$ cat src/rtl/cache_stats_unit.sv
// ---------------------------------------------------------------------------
// cache_stats_unit
//
// Sits downstream of the cache model and keeps statistics on it. Each
// completed trace command arrives as a one-cycle acc_valid beat and bumps
// saturating read/write/hit/miss counters. A PRINT beat snapshots the hit and
// miss counts. A multi-cycle restoring divider then computes the hit ratio in
// per-mille, and the result is presented for one cycle on ratio_valid.
//
// Optional feature (compile-time macro STATS_SNOOP_EN):
//   adds input snoop_result and outputs num_snoops / num_hitm. When the macro
//   is undefined these ports do not exist and snoop commands are ignored.
//
// Ports
//   clk          in   1      system clock, rising edge
//   reset_n      in   1      synchronous active-low reset
//   acc_valid    in   1      access-result beat (always accepted)
//   acc_cmd      in   4      command code: 0 READ, 1 WRITE, 2 L1_READ,
//                            3..6 SNOOP, 8 CLR, 9 PRINT
//   acc_hit      in   1      access hit
//   acc_miss     in   1      access miss
//   snoop_result in   2      snoop response (STATS_SNOOP_EN only)
//   num_reads    out  CNT_W  READ + L1_READ beats
//   num_writes   out  CNT_W  WRITE beats
//   num_hits     out  CNT_W  hits on cmd 0/1/2
//   num_misses   out  CNT_W  misses on cmd 0/1/2
//   num_snoops   out  CNT_W  cmd 3..6 beats (STATS_SNOOP_EN only)
//   num_hitm     out  CNT_W  snoop beats with HITM (STATS_SNOOP_EN only)
//   ratio_pm     out  10     hits*1000/(hits+misses), truncated
//   ratio_valid  out  1      one-cycle result pulse
//   div0         out  1      last ratio had a zero denominator
//   busy         out  1      divide in progress; PRINT ignored
//   sat_flag     out  1      sticky: some counter saturated
//   err_flag     out  1      sticky: hit and miss both set on a counted beat
//
// FSM states
//   state  | meaning
//   IDLE   | waiting for PRINT
//   LOAD   | snapshot held, check for zero denominator, init divider
//   DIV    | one restoring quotient bit per cycle, CNT_W+10 cycles
//   DONE   | result registered, ratio_valid high
// ---------------------------------------------------------------------------
module cache_stats_unit #(
    parameter int CNT_W = 16
) (
    input  logic             clk,
    input  logic             reset_n,
    input  logic             acc_valid,
    input  logic [3:0]       acc_cmd,
    input  logic             acc_hit,
    input  logic             acc_miss,
`ifdef STATS_SNOOP_EN
    input  logic [1:0]       snoop_result,
`endif
    output logic [CNT_W-1:0] num_reads,
    output logic [CNT_W-1:0] num_writes,
    output logic [CNT_W-1:0] num_hits,
    output logic [CNT_W-1:0] num_misses,
`ifdef STATS_SNOOP_EN
    output logic [CNT_W-1:0] num_snoops,
    output logic [CNT_W-1:0] num_hitm,
`endif
    output logic [9:0]       ratio_pm,
    output logic             ratio_valid,
    output logic             div0,
    output logic             busy,
    output logic             sat_flag,
    output logic             err_flag
);

    localparam int N_W  = CNT_W + 10;
    localparam int D_W  = CNT_W + 1;
    localparam int BC_W = $clog2(N_W);

    typedef enum logic [1:0] {
        S_IDLE = 2'd0,
        S_LOAD = 2'd1,
        S_DIV  = 2'd2,
        S_DONE = 2'd3
    } state_t;

    state_t             r_state;
    state_t             w_state_nxt;

    logic [CNT_W-1:0]   r_num_reads;
    logic [CNT_W-1:0]   r_num_writes;
    logic [CNT_W-1:0]   r_num_hits;
    logic [CNT_W-1:0]   r_num_misses;
    logic               r_sat_flag;
    logic               r_err_flag;

    logic [N_W-1:0]     r_dq;       // dividend, shifted out MSB-first; quotient shifts in at LSB
    logic [D_W-1:0]     r_den;
    logic [D_W-1:0]     r_rem;
    logic [BC_W-1:0]    r_bit_cnt;
    logic [9:0]         r_ratio_pm;
    logic               r_div0;

    // Beat decode
    logic w_beat_rd, w_beat_wr, w_beat_acc, w_both;
    logic w_inc_hit, w_inc_miss, w_clr, w_print;
    logic w_sat_base, w_sat_snp, w_sat_event;

    assign w_beat_rd  = acc_valid && ((acc_cmd == 4'd0) || (acc_cmd == 4'd2));
    assign w_beat_wr  = acc_valid && (acc_cmd == 4'd1);
    assign w_beat_acc = w_beat_rd || w_beat_wr;
    assign w_both     = acc_hit && acc_miss;
    assign w_inc_hit  = w_beat_acc && acc_hit && !acc_miss;
    assign w_inc_miss = w_beat_acc && acc_miss && !acc_hit;
    assign w_clr      = acc_valid && (acc_cmd == 4'd8);
    assign w_print    = acc_valid && (acc_cmd == 4'd9);

    // An increment arriving at an all-ones counter is the would-wrap event.
    assign w_sat_base = (w_beat_rd  && (&r_num_reads))  ||
                        (w_beat_wr  && (&r_num_writes)) ||
                        (w_inc_hit  && (&r_num_hits))   ||
                        (w_inc_miss && (&r_num_misses));
    assign w_sat_event = w_sat_base || w_sat_snp;

    always_ff @(posedge clk) begin
        if (!reset_n || w_clr) begin
            r_num_reads  <= '0;
            r_num_writes <= '0;
            r_num_hits   <= '0;
            r_num_misses <= '0;
            r_sat_flag   <= 1'b0;
            r_err_flag   <= 1'b0;
        end else begin
            if (w_beat_rd && !(&r_num_reads))
                r_num_reads <= r_num_reads + CNT_W'(1);
            if (w_beat_wr && !(&r_num_writes))
                r_num_writes <= r_num_writes + CNT_W'(1);
            if (w_inc_hit && !(&r_num_hits))
                r_num_hits <= r_num_hits + CNT_W'(1);
            if (w_inc_miss && !(&r_num_misses))
                r_num_misses <= r_num_misses + CNT_W'(1);
            if (w_sat_event)
                r_sat_flag <= 1'b1;
            if (w_beat_acc && w_both)
                r_err_flag <= 1'b1;
        end
    end

`ifdef STATS_SNOOP_EN
    logic [CNT_W-1:0] r_num_snoops;
    logic [CNT_W-1:0] r_num_hitm;
    logic             w_beat_snp;
    logic             w_beat_hitm;

    assign w_beat_snp  = acc_valid && (acc_cmd >= 4'd3) && (acc_cmd <= 4'd6);
    assign w_beat_hitm = w_beat_snp && (snoop_result == 2'd1);
    assign w_sat_snp   = (w_beat_snp  && (&r_num_snoops)) ||
                         (w_beat_hitm && (&r_num_hitm));

    always_ff @(posedge clk) begin
        if (!reset_n || w_clr) begin
            r_num_snoops <= '0;
            r_num_hitm   <= '0;
        end else begin
            if (w_beat_snp && !(&r_num_snoops))
                r_num_snoops <= r_num_snoops + CNT_W'(1);
            if (w_beat_hitm && !(&r_num_hitm))
                r_num_hitm <= r_num_hitm + CNT_W'(1);
        end
    end

    assign num_snoops = r_num_snoops;
    assign num_hitm   = r_num_hitm;
`else
    assign w_sat_snp = 1'b0;
`endif

    // Divider datapath
    logic [N_W-1:0] w_num_prod;
    logic [D_W-1:0] w_den_sum;
    logic [D_W:0]   w_rem_sh;
    logic [D_W:0]   w_rem_sub;
    logic           w_ge;
    logic [D_W-1:0] w_rem_next;
    logic [N_W-1:0] w_q_next;
    logic           w_unused_sub;

    assign w_num_prod = N_W'(r_num_hits) * N_W'(1000);
    assign w_den_sum  = D_W'(r_num_hits) + D_W'(r_num_misses);

    assign w_rem_sh   = {r_rem, r_dq[N_W-1]};
    assign w_ge       = (w_rem_sh >= {1'b0, r_den});
    assign w_rem_sub  = w_rem_sh - {1'b0, r_den};
    // Remainder always stays below the denominator, so D_W bits suffice.
    assign w_rem_next = w_ge ? w_rem_sub[D_W-1:0] : w_rem_sh[D_W-1:0];
    assign w_q_next   = {r_dq[N_W-2:0], w_ge};
    assign w_unused_sub = w_rem_sub[D_W];

    always_ff @(posedge clk) begin
        if (!reset_n) begin
            r_dq       <= '0;
            r_den      <= '0;
            r_rem      <= '0;
            r_bit_cnt  <= '0;
            r_ratio_pm <= '0;
            r_div0     <= 1'b0;
        end else begin
            case (r_state)
                S_IDLE: begin
                    if (w_print) begin
                        r_dq  <= w_num_prod;
                        r_den <= w_den_sum;
                    end
                end
                S_LOAD: begin
                    r_rem     <= '0;
                    r_bit_cnt <= BC_W'(N_W - 1);
                end
                S_DIV: begin
                    r_rem     <= w_rem_next;
                    r_dq      <= w_q_next;
                    r_bit_cnt <= r_bit_cnt - BC_W'(1);
                end
                default: ;
            endcase

            // Result lands on the edge that enters DONE, so it is valid
            // in the same cycle as the ratio_valid pulse.
            if (w_clr) begin
                r_ratio_pm <= '0;
                r_div0     <= 1'b0;
            end else if ((r_state == S_LOAD) && (r_den == '0)) begin
                r_ratio_pm <= '0;
                r_div0     <= 1'b1;
            end else if ((r_state == S_DIV) && (r_bit_cnt == '0)) begin
                r_ratio_pm <= w_q_next[9:0];
                r_div0     <= 1'b0;
            end
        end
    end

    // FSM: state register
    always_ff @(posedge clk) begin
        if (!reset_n)
            r_state <= S_IDLE;
        else
            r_state <= w_state_nxt;
    end

    // FSM: next state
    always_comb begin
        w_state_nxt = r_state;
        case (r_state)
            S_IDLE: if (w_print) w_state_nxt = S_LOAD;
            S_LOAD: w_state_nxt = (r_den == '0) ? S_DONE : S_DIV;
            S_DIV:  if (r_bit_cnt == '0) w_state_nxt = S_DONE;
            S_DONE: w_state_nxt = S_IDLE;
            default: w_state_nxt = S_IDLE;
        endcase
        if (w_clr)
            w_state_nxt = S_IDLE;
    end

    // FSM: outputs
    always_comb begin
        busy        = 1'b0;
        ratio_valid = 1'b0;
        case (r_state)
            S_LOAD, S_DIV: busy = 1'b1;
            S_DONE: begin
                busy        = 1'b1;
                ratio_valid = 1'b1;
            end
            default: ;
        endcase
    end

    assign num_reads  = r_num_reads;
    assign num_writes = r_num_writes;
    assign num_hits   = r_num_hits;
    assign num_misses = r_num_misses;
    assign ratio_pm   = r_ratio_pm;
    assign div0       = r_div0;
    assign sat_flag   = r_sat_flag;
    assign err_flag   = r_err_flag;

endmodule

$ cat config.mk
export PLATFORM = ihp-sg13g2
export DESIGN_NAME = cache_stats_unit
export DESIGN_NICKNAME = d
export VERILOG_FILES = /design/src/rtl/cache_stats_unit.sv
export SDC_FILE = /design/constraint.sdc
export NUM_CORES = 1
export LEC_CHECK = 0
export ABC_AREA = 1
export BUFFER_PORTS_ARGS = -buffer_cell sg13g2_buf_4
export CAP_MARGIN = 0
export CORE_MARGIN = 24
export CORE_UTILIZATION = 40
export DETAILED_ROUTE_END_ITERATION = 8
export RECOVER_POWER = 25
export SKIP_LAST_GASP = 1
export SLEW_MARGIN = 30
export SYNTH_ARGS = -nofsm -noshare
export SYNTH_HDL_FRONTEND = slang
export SYNTH_SLANG_ARGS = --single-unit
export TNS_END_PERCENT = 1
$ cat constraint.sdc
create_clock -name clk -period 4.9 [get_ports clk]
set_input_delay 1.47 -clock clk [delete_from_list [all_inputs] [get_ports clk]]
set_output_delay 1.47 -clock clk [all_outputs]
set_load 0.02 [all_outputs]
**Yosys cells after proc, flatten, opt, wreduce, memory -nomap -nowiden**

Index checks and enable logic that the tools add are counted.

- Add/sub/neg operators: 7
- Multiply operators: 1
- Order comparisons: 1
- Eq/ne operators: 9
- Mux-type cells: 13
- Bitwise operators: 1
- Reduce and logical (&&, ||, !) cells: 50

Operators with widths:

| operator | count |
|---|---|
| adder 16 x 1 -> 16 bit, second input constant | 4 |
| AND reduction 16 bit | 4 |
| one-hot mux 26 bit (2 select lines) | 1 |
| one-hot mux 17 bit (2 select lines) | 1 |
| 2-to-1 mux 26 bit | 1 |
| multiplier 16 x 7 -> 23 bit, second input constant | 1 |
| logical AND 1 bit | 20 |
| greater-or-equal comparator 18 x 17 -> 1 bit | 1 |
| adder 16 x 16 -> 17 bit | 1 |
| logical NOT 17 bit | 1 |
| 2-to-1 mux 17 bit | 1 |
| subtractor 17 bit | 1 |
| one-hot mux 5 bit (2 select lines) | 1 |
| == test 4 bit, second input constant | 2 |
| one-hot mux 2 bit (4 select lines) | 1 |
| logical NOT 1 bit | 7 |
| logical OR 1 bit | 6 |
| AND reduction 2 bit | 3 |
| nonzero test 2 bit | 3 |
| OR reduction 3 bit | 2 |
| logical NOT 5 bit | 1 |
| 2-to-1 mux 1 bit | 5 |
| subtractor 5 x 1 -> 5 bit, second input constant | 1 |
| == test 2 bit, second input constant | 2 |
| other kinds (10) | 11 |

- Register bits after elaboration: 144
- Input bits: 9
- Output and inout port bits: 79
- Logic and storage cells: 95

**Longest topological paths before layout**

Gate-level depths: netlist of the first run.

- Word-level depth: 9
- Gate-level depth with buffers: 35
- Depth with buffers taken out: 34

**Worst setup path before layout of the first run**

No wires, ideal clock.

- Kind: input-to-reg
- Start point: input acc_cmd[3]
- End point: register r_num_misses[12], in the netlist num_misses[12]
- Setup time: 0.123 ns
- Data arrival time: 3.125 ns
- Data required time: 4.777 ns
- Setup slack: 1.652 ns
- Cell stages on the path: 20
- Buffers on the path: 0
- Cell sequence: inv_1 > nand3b_1 > nor3_2 > nor2_1 > inv_1 > nand3_1 > nor2_1 > inv_1 > nor2b_1 > nand2_1 > nor2_1 > nand2_1 > nor2_1 > nand2_1 > nor2_1 > nand2_1 > nor2b_1 > nand2_1 > o21ai_1 > a21oi_1

- Word-level cells in the longest chain between the ends: 7
- Elaborated cells between the ends (all ways): 13
- Classes of those cells: eq/ne (3); reduce/logical (10)

RTL lines:

| item | RTL line | RTL |
|---|---|---|
| from (decl) | 49 | `input logic [3:0] acc_cmd,` |
| == test 4 x 2 -> 1 bit / logical NOT 4 bit (equally long branches) | 104 | `assign w_beat_rd = acc_valid && ((acc_cmd == 4'd0) \|\| (acc_cmd == 4'd2));` |
| logical OR 1 bit | 104 |  |
| logical AND 1 bit | 104 |  |
| logical OR 1 bit | 106 | `assign w_beat_acc = w_beat_rd \|\| w_beat_wr;` |
| logical AND 1 bit (2 in a row) | 109 | `assign w_inc_miss = w_beat_acc && acc_miss && !acc_hit;` |
| logical AND 1 bit | 135 | `if (w_inc_miss && !(&r_num_misses))` |
| to (signal assigned) | 136 | `r_num_misses <= r_num_misses + CNT_W'(1);` |
| to (decl) | 88 | `logic [CNT_W-1:0] r_num_misses;` |

Parallel ways exist; a longest one is shown, timed or not.
A chain may end at the register's enable or synchronous reset.

**Worst setup path after layout of the first run**

Same ends and word-level chain as after synthesis.

==> impl_metrics.tcl, run 1 <==
set metrics [dict create \
    drive_gt1_frac 0.0749 \
    tritoncts "built" \
    cts_root_buffer "buf_8" \
    nNetsFinal 1824 \
    slew_headroom 0.828 \
    core_area_um2 47300 \
    cts.htree.levels 5 \
    io_buffers 87 \
    syn_avg_cell_area_um2 12.6 \
    grt_setup_unrepaired "no" \
    r2r_cells 26 \
    grt_max_degree 17 \
    status "finished with violations" \
    die_area_um2 71500 \
    fmax_mhz 306 \
    ys_seq_elements 144 \
    dr_total_vias 10067 \
    maxCapViolCount 0 \
    crit_required_ns 5.14 \
    hold_start "ratio_pm[9]" \
    drc 0 \
    gp_congestion 0.504 \
    power.density_nw_per_um2 148 \
    whs_path_depth 2 \
    skew_ns 0.0171 \
    hold_buffers 0 \
    crit_top_cell "nor2_1" \
    cts.repair.resized 0 \
    period_share 0.668 \
    p_comb_frac 0.086 \
    start_util 0.407 \
    n_antenna_cell 0 \
    internal_power_mw 2.72 \
    crit_chain "buf_4 > inv_1 > nand3b_1 > nor2_1 > nor2_1 > inv_1 > nand3_1 > nor2_1 > inv_1 > nor2b_1 > nand2_1 > nor2_1 > nand2_1 > nor2_1 > nand2_1 > nor2_1 > nand2_1 > nor2b_1 > nand2_1 > o21ai_1 > a21oi_1" \
    max_stage_delay_ns 0.16 \
    io_pins 88 \
    p_sw_mw 0.655 \
    worstMarginPinSlew_ns 0.431 \
    gr-total-overflow 0 \
    finalInstanceArea_um2 22700 \
    pre_cts_ws_ns 1.31 \
    worstPathArrival_ns 3.51 \
    rows 57 \
    hpwlAfterDp_um 32000 \
    drt_iter0_drc 509 \
    p_total_mw 3.37 \
    cts_buffers 49 \
    setup_viol 0 \
    crit-reg2reg-launch "r_den[1]" \
    die_h_um 267 \
    grt.total_usage 0.0726 \
    ir_worst_vdd_v 0.00539 \
    reg2reg_slack_ns 1.79 \
    area_growth_syn_to_layout_pct 17.9 \
    drt_wl_total_um 39400 \
    netlist_area_um2 19300 \
    timing.final.ws_setup_ns 1.63 \
    clkTransAtPathRegs_ns 0.03 \
    ant_nets 0 \
    cts_sinks 144 \
    post-route-min-period_ns 3.27 \
    worstSetupPathType "in -> reg" \
    cp_slowest_cell "nor2_1" \
    grt_pass1_vias 9931 \
    hp-class "reg -> reg" \
    violations "fanout limit" \
    leakagePower_nw 1630 \
    cts_setup_buffers 0 \
    p_clk_frac 0.419 \
    seq_area_frac_synth 0.366 \
    ys_warn_count 1 \
    startpoint "acc_cmd[3]" \
    finalSetupTns_ns 0 \
    timing.final.max_slew_violations 0 \
    hold_end "ratio_pm[9]" \
    syn_inst 1523 \
    r2r_end "r_rem[5]" \
    clkLatencyLatePin_ns 0.37 \
    finalHoldViolations 0 \
    end_kind "flip-flop" \
    die_w_um 267 \
    via_per_inst 5.50 \
    clk_path_buf_depth 3 \
    pwr-share-seq 0.494 \
    wl_per_cell_um 21.5 \
    crit_path_start_kind "input port" \
    drv_fanout 1 \
    synthDistinctLibCells 35 \
    critPathMaxFanout 4 \
    antenna_found_initial 0 \
    dpl_cell_area_um2 21500 \
    firstDrtPassIters 5 \
    sw_frac_of_total 0.194 \
    fin_util 0.481 \
    n_tap_cell 0 \
    grt_pass1_wl_um 62900 \
]
metrics by stage:
step,cells,hold slack [ns]
final,1829,0.285
after global placement,1764,0.282
after global routing,1829,0.305
after CTS,1829,0.293
after detailed placement,1764,0.285
after floorplan,1666,0.277
power by group through the flow:
stage | Clock [mW] | Combinational, mW | Sequential (mW)
2_1_floorplan | 0 | 0.216 | 1.68
3_3_place_gp | 0 | 0.288 | 1.68
6_report | 1.41 | 0.292 | 1.67
4_1_cts | 1.43 | 0.294 | 1.67
5_1_grt | 1.50 | 0.329 | 1.67
3_5_place_dp | 0 | 0.291 | 1.68
kinds of logic after synthesis:
group,share of synthesized area
simple gates,0.290
compound gates,0.159
buf+inv,0.0843
flops,0.366
xor+xnor,0.100
other cells,0.000377
sequential cells by signal, summed over array words and instances (netlist names):
name	cells
r_bit_cnt	5
r_den	17
err_flag	1
num_reads	16
sat_flag	1
ratio_pm	10
r_dq	26
num_hits	16
r_state	2
num_writes	16
r_rem	17
div0	1
num_misses	16
critical path, delay by kind of cell:
| kind | cells | cell delay (ns) |
|---|---|---|
| and+or+nand+nor | 15 | 1.65 |
| AOI/OAI and AO/OA | 2 | 0.16 |
| buffers and inverters | 4 | 0.24 |
cell usage after synthesis (all sizes together):
library cell / number / area share
dfrbpq: 144 / 0.37
a21oi: 182 / 0.087
nand4: 6 / 0.0034
xor2: 38 / 0.029
nand3b: 9 / 0.0059
nand2b: 30 / 0.015
xnor2: 95 / 0.072
a21o: 25 / 0.016
buf: 54 / 0.030
nand3: 66 / 0.031
tiehi: 1 / 0.00038
nor2: 193 / 0.074
and3: 3 / 0.0020
nor2b: 50 / 0.024
a221oi: 1 / 0.00075
nor3: 58 / 0.028
a22oi: 13 / 0.0073
inv: 190 / 0.054
or4: 1 / 0.00075
nand2: 250 / 0.10
and2: 5 / 0.0024
nor4: 8 / 0.0045
o21ai: 101 / 0.048
per-layer routing:
metal	wire [um]	share of wire	vias to the layer above	global-route usage
Metal1	-	-	5492	-
Metal3	18200	0.46	170	0.122
Metal4	912	0.023	4	0.000418
Metal5	63	0.0016	-	0
Metal2	20300	0.51	4401	0.173
how the worst max path moves through the flow:
| stage | depth (start not counted) | end |
|---|---|---|
| finish | 21 | num_misses[12] |
| global route | 21 | num_misses[12] |
| CTS | 21 | num_misses[12] |
| detailed placement | 21 | num_misses[12] |
| global placement | 21 | num_misses[12] |
| floorplan | 20 | num_misses[12] |
cells in the final DEF (no fill, tap or decap):
master / count
nand2_1: 221
inv_1: 202
nor2_1: 188
a21oi_1: 178
dfrbpq_1: 144
tiehi: 144
buf_1: 111
o21ai_1: 101
xnor2_1: 95
nand3_1: 66
nor3_1: 57
nor2b_1: 50
buf_4: 41
xor2_1: 38
buf_8: 33
nand2_2: 29
nand2b_1: 27
a21o_1: 25
buf_16: 16
a22oi_1: 13
nand3b_1: 9
nor4_1: 8
nand4_1: 6
nor2_2: 5
a21oi_2: 4
and2_1: 4
and3_1: 3
nand2b_2: 3
inv_4: 2
inv_2: 2
nor3_2: 1
and2_2: 1
or4_1: 1
a221oi_1: 1
cell type report:
| class | count | area [um^2] |
|---|---|---|
| repair buffers | 152 | 1400 |
| inverters | 190 | 1050 |
| tie cells | 144 | 1050 |
| fillers | 2898 | 24600 |
| multi-input cells | 1134 | 10600 |
| clock buffers | 49 | 1500 |
| flip-flops and latches | 144 | 7050 |
| clock inverters | 16 | 87.1 |
Power figures use the tool's default switching activity.
==> inputs of run 2 (changes only) <==
--- a/config.mk
+++ b/config.mk
@@ -5,7 +5,7 @@
 export SDC_FILE = /design/constraint.sdc
 export NUM_CORES = 1
 export LEC_CHECK = 0
-export ABC_AREA = 1
+export ABC_AREA = 0
 export BUFFER_PORTS_ARGS = -buffer_cell sg13g2_buf_4
 export CAP_MARGIN = 0
 export CORE_MARGIN = 24
==> constraint.sdc (replaced) <==
create_clock -name clk -period 2.7 [get_ports clk]
set_input_delay 0.81 -clock clk [delete_from_list [all_inputs] [get_ports clk]]
set_output_delay 0.81 -clock clk [all_outputs]
set_load 0.02 [all_outputs]
==> run 2 against run 1 <==
Net effect:
- the flow finishes with violations (fanout limit, setup timing)
- synthesized cell count grew 8.8%
- critical path depth grew 5
- sequential cell count is the same
- clock skew grew 0.0020 ns
- register-to-register slack lost 2.0 ns
- worst hold slack gained 0.0034 ns
- die area grew 11%
- non-clock buffer count grew 196
- largest power group unchanged
- highest routed layer unchanged
==> impl_metrics.tcl, run 2 <==
set metrics [dict create \
    hold_start "err_flag" \
    synthFlopType "dfrbpq_1" \
    clkTransAtPathRegs_ns 0.03 \
    netlist_area_um2 21900 \
    seq_area_frac_synth 0.322 \
    core_area_um2 53900 \
    final_common_cell "buf_1" \
    rows 61 \
    crit-reg2reg-launch "r_den[1]" \
    syn_avg_cell_area_um2 13.2 \
    p_total_mw 5.81 \
    n_antenna_cell 0 \
    drt_iter0_drc 576 \
    drive_gt1_frac 0.0879 \
    start_util 0.406 \
    die_h_um 282 \
    ir_worst_vdd_v 0.00823 \
    n_tap_cell 0 \
    grt_pass1_vias 11112 \
    cts.htree.levels 5 \
    largest_register "r_dq" \
    gr-total-overflow 0 \
    crit_path_start_kind "flip-flop" \
    yosysMostFrequentCell "nor2_1" \
    skew_ns 0.0192 \
    final_cells 2024 \
    period_share 1.07 \
    critPathMaxFanout 4 \
    drt_wl_total_um 47700 \
    cts_sinks 144 \
    cts_root_buffer "buf_8" \
    ant_nets 0 \
    cts_buffers 49 \
    crit_required_ns 2.95 \
    crit_top_cell "buf_1" \
    reg_top3 "r_dq (26), r_den (17), r_rem (17)" \
    worstSetupPathType "reg -> reg" \
    worstPathArrival_ns 3.14 \
    grt_pass1_wl_um 71300 \
    firstDrtPassIters 5 \
    area_growth_syn_to_layout_pct 17.9 \
    grt.total_usage 0.0738 \
    maxCapViolCount 0 \
    dp.cells 1860 \
    timing.final.ws_setup_ns -0.191 \
    synthDistinctLibCells 39 \
    path_buf_inv 15 \
    die_area_um2 79500 \
    status "finished with violations" \
    hold_buffers 0 \
    synthTopCellsByCount "nor2_1, nand2_1, xnor2_1" \
    wl_per_cell_um 23.6 \
    dr_total_vias 11696 \
    end_kind "flip-flop" \
    worstMarginPinSlew_ns 0.372 \
    clkLatencyLatePin_ns 0.38 \
    antenna_found_initial 0 \
    drc 0 \
    nNetsFinal 2019 \
    ys_seq_elements 144 \
    startpoint "r_den[1]" \
    power.density_nw_per_um2 225 \
    post-route-min-period_ns 2.89 \
    io_pins 88 \
    mostFrequentLayoutCells "buf_1, nor2_1, nand2_1" \
    setup_viol 15 \
    timing.final.max_slew_violations 0 \
    ys_warn_count 1 \
    violations "fanout limit, setup timing" \
    via_per_inst 5.78 \
    hpwlAfterDp_um 36000 \
    grt_max_degree 17 \
    critPathTopFamily "buffers and inverters" \
    syn_inst 1657 \
    hp-class "reg -> reg" \
    max_stage_delay_ns 0.25 \
    fmax_mhz 346 \
    finalHoldViolations 0 \
    cp_slowest_cell "o21ai_1" \
    tritoncts "built" \
    clk_path_buf_depth 3 \
    synth_area_leaders "dfrbpq_1, xnor2_1, o21ai_1" \
    die_w_um 282 \
    grt_setup_unrepaired "yes" \
    synth_top_area_cell "dfrbpq_1" \
    slew_headroom 0.852 \
    post-synth-top-area-fraction 0.322 \
    leakagePower_nw 1880 \
    drv_fanout 1 \
    io_buffers 87 \
    largest_reg_flops 26 \
    gp_congestion 0.481 \
]
[run 2: cell count changes after synthesis, sizes merged, moves of 21 or more]
cell	previous run	this run
nand2	250	176
o21ai	101	150
and2	5	54
nand3	66	45
a21oi	182	118
a22oi	13	52
buf	54	189
a221oi	1	24
inv	190	66
xor2	38	59
nor3	58	37
xnor2	95	160
[run 2: per-stage QoR]
stage	worst slack [ns]	setup TNS, ns	hold slack [ns]	cell area, um^2	utilization
after floorplan	0.310	0	0.278	22900	-
after global placement	0.0832	0	0.294	23600	0.438
after detailed placement	0.0347	0	0.291	23600	0.438
after CTS	0.0239	0	0.282	25200	0.467
after global routing	-0.390	-5.00	0.305	25800	0.479
final	-0.191	-1.52	0.288	25800	0.479
[run 2: power by group]
part / internal [mW] / switching, mW / total, mW
Clock: 1.77 / 0.825 / 2.60
Sequential: 2.94 / 0.0192 / 2.96
Combinational: 0.0786 / 0.169 / 0.247
[run 2: area by class of cell]
class                   count  area, um^2
clock buffers              49        1500
clock inverters            16        87.1
fillers                  3280       28100
inverters                  66         368
multi-input cells        1257       12700
flip-flops and latches    144        7070
tie cells                 144        1050
repair buffers            348        3030
[run 2: logic make-up after synthesis]
family                    count (synthesis)  share of synthesized area
DFF                                     144                      0.322
muxes                                     9                    0.00746
other                                     1                   0.000332
buffers and inverters                   255                      0.101
xor gates and xnor gates                219                      0.145
AOI/OAI and AO/OA                       366                      0.166
and+or+nand+nor                         663                      0.257
[run 2: repair_timing]
item / in CTS / in global routing
setup buffers: 0 / 101
setup endpoints to repair: 0 / 29
gates resized for setup: 0 / 48
[run 2: worst paths after layout]
path                            slack (ns)  endpoint  depth (start not counted)
worst min register to register        0.29  err_flag                          2
worst max register to register       -0.19  r_rem[9]                         26
worst max-delay path                 -0.19  r_rem[9]                         26
worst min-delay path                  0.29  err_flag                          2
[run 2: layer usage]
layer	wire length, um	GRT usage	vias up
Metal1	-	-	6152
Metal2	25200	0.183	5179
Metal3	20100	0.118	363
Metal4	2380	0.00107	2
Metal5	11	0	-
[run 2: tightest hold or removal path: stages (launching register included)]
cell	delay, ns
dfrbpq_1	0.18
a21oi_1	0.05
nor2_1	0.03
==> inputs of run 3 (changes only) <==
--- a/config.mk
+++ b/config.mk
@@ -8,6 +8,7 @@
 export ABC_AREA = 0
 export BUFFER_PORTS_ARGS = -buffer_cell sg13g2_buf_4
 export CAP_MARGIN = 0
+export CORE_ASPECT_RATIO = 1.2
 export CORE_MARGIN = 24
 export CORE_UTILIZATION = 40
 export DETAILED_ROUTE_END_ITERATION = 8
==> run 3 against run 2 <==
Net effect:
- the run ends with fanout limit unresolved
- clock power is essentially flat
- die area is 0.12% higher
- critical endpoint is now r_dq[24]
- critical path depth decreased by 11
- sequential share of layout area grew 0.39 points
- combinational power about the same
- register-to-register slack improved by 0.29 ns
- final cell count is 3.0% lower
- setup slack improved by 0.29 ns
- global-route usage hardly changed
- cell area down 1.4%
==> impl_metrics.tcl, run 3 (synthesized netlist as in run 2, its figures left out) <==
set metrics [dict create \
    status "finished with violations" \
    violations "fanout limit" \
    final_common_cell "buf_1" \
    tritoncts "built" \
    drive_gt1_frac 0.0942 \
    firstDrtPassIters 5 \
    nNetsFinal 1958 \
    crit_required_ns 2.96 \
    critPathMaxFanout 8 \
    dr_wl_metal3_um 18700 \
    grt.total_usage 0.0736 \
    clkTransAtPathRegs_ns 0.03 \
    dp.cells 1863 \
    skew_ns 0.0191 \
    mostFrequentLayoutCells "buf_1, nor2_1, nand2_1" \
    via_per_inst 5.82 \
    timing.final.max_slew_violations 0 \
    slew_headroom 0.828 \
    n_antenna_cell 0 \
    crit-reg2reg-launch "num_hits[12]" \
    drt_iter0_drc 621 \
    period_share 0.962 \
    io_pins 88 \
    finalHoldViolations 0 \
    die_h_um 304 \
    core_area_um2 54000 \
    hpwlAfterDp_um 35800 \
    gr-total-overflow 0 \
    setup_viol 0 \
    grt_pass1_vias 10948 \
    post-route-min-period_ns 2.60 \
    cts_root_buffer "buf_8" \
    startpoint "num_hits[12]" \
    cts_sinks 144 \
    clk_path_buf_depth 3 \
    worstMarginPinSlew_ns 0.432 \
    drv_fanout 1 \
    drc 0 \
    wl_per_cell_um 22.9 \
    p_total_mw 5.80 \
    r2r_cells 15 \
    rows 67 \
    grt_max_degree 17 \
    crit_path_start_kind "flip-flop" \
    routed-wl-metal4_um 1580 \
    start_util 0.405 \
    reg_top3 "r_dq (26), r_den (17), r_rem (17)" \
    leakagePower_nw 1900 \
    worstPathArrival_ns 2.85 \
    gp_congestion 0.488 \
    end_kind "flip-flop" \
    power.density_nw_per_um2 228 \
    ant_nets 0 \
    n_tap_cell 0 \
    largest_register "r_dq" \
    holdWs_ns 0.288 \
    hold_buffers 0 \
    worstSetupPathType "reg -> reg" \
    die_area_um2 79500 \
    hp-class "reg -> reg" \
    area_growth_syn_to_layout_pct 16.2 \
    clkLatencyLatePin_ns 0.39 \
    cts.htree.levels 5 \
    grt_pass1_wl_um 70500 \
    r2r_end "r_dq[24]" \
    fmax_mhz 385 \
    reg2reg_slack_ns 0.10 \
    final_cells 1963 \
    die_w_um 262 \
    drt_wl_total_um 45000 \
    worstSetupEndpoint "r_dq[24]" \
    maxCapViolCount 0 \
    largest_reg_flops 26 \
    antenna_found_initial 0 \
    ir_worst_vdd_v 0.00497 \
    io_buffers 87 \
    dr_total_vias 11432 \
    cts_buffers 49 \
    metal2_length_um 24700 \
    fin_util 0.471 \
    grt_setup_unrepaired "yes" \
]
-- run 3: through the flow --
step	worst slack (ns)	setup TNS, ns	area, um^2
finish	0.103	0	25400
global placement	0.0409	0	23700
floorplan	0.310	0	22900
CTS	0.0320	0	25300
detailed placement	-0.0259	-0.0343	23700
global route	-0.128	-0.433	25400
-- run 3: what timing repair did --
action                     4_1_cts  5_1_grt
pin swaps                        1       34
gates resized for setup          0       29
setup buffers                    1       34
setup endpoints to repair        6       21
-- run 3: layer usage --
layer | up-vias | track usage | share of wire
Metal1 | 6032 | - | -
Metal2 | 5111 | 0.192 | 0.55
Metal3 | 283 | 0.110 | 0.42
Metal4 | 6 | 0.000377 | 0.035
Metal5 | - | 0 | 0.00031
-- run 3: power by group --
part	switching [mW]	total, mW	internal, mW
sequential	0.0194	2.96	2.94
combinational	0.165	0.245	0.0794
clock	0.822	2.60	1.78
-- run 3: cell type report --
| class | instances | area (um^2) |
|---|---|---|
| Clock buffer | 49 | 1500 |
| Clock inverter | 16 | 87.1 |
| Fill cell | 3334 | 28500 |
| Inverter | 66 | 365 |
| Multi-Input combinational cell | 1257 | 12600 |
| Sequential cell | 144 | 7070 |
| Tie cell | 144 | 1050 |
| Timing Repair Buffer | 287 | 2710 |
-- run 3: worst min path at each step --
stage                     startpoint  endpoint  slack [ns]  depth (start not counted)
after global placement      err_flag  err_flag        0.28                          2
after floorplan             r_dq[19]  r_dq[19]        0.28                          2
final                       err_flag  err_flag        0.29                          2
after detailed placement    err_flag  err_flag        0.29                          2
after global routing        err_flag  err_flag        0.30                          2
after CTS                   err_flag  err_flag        0.30                          2
-- run 3: worst max-delay path, stage by stage, from the launching register on --
cell	delay (ns)
dfrbpq_1	0.28
buf_1	0.25
nor2_1	0.08
nor2_1	0.14
xnor2_1	0.22
xnor2_1	0.20
xnor2_1	0.20
xor2_1	0.20
buf_1	0.17
nand2_1	0.08
a22oi_1	0.11
o21ai_1	0.10
a21o_2	0.15
and2_1	0.09
mux2_1	0.14
nand3_1	0.06
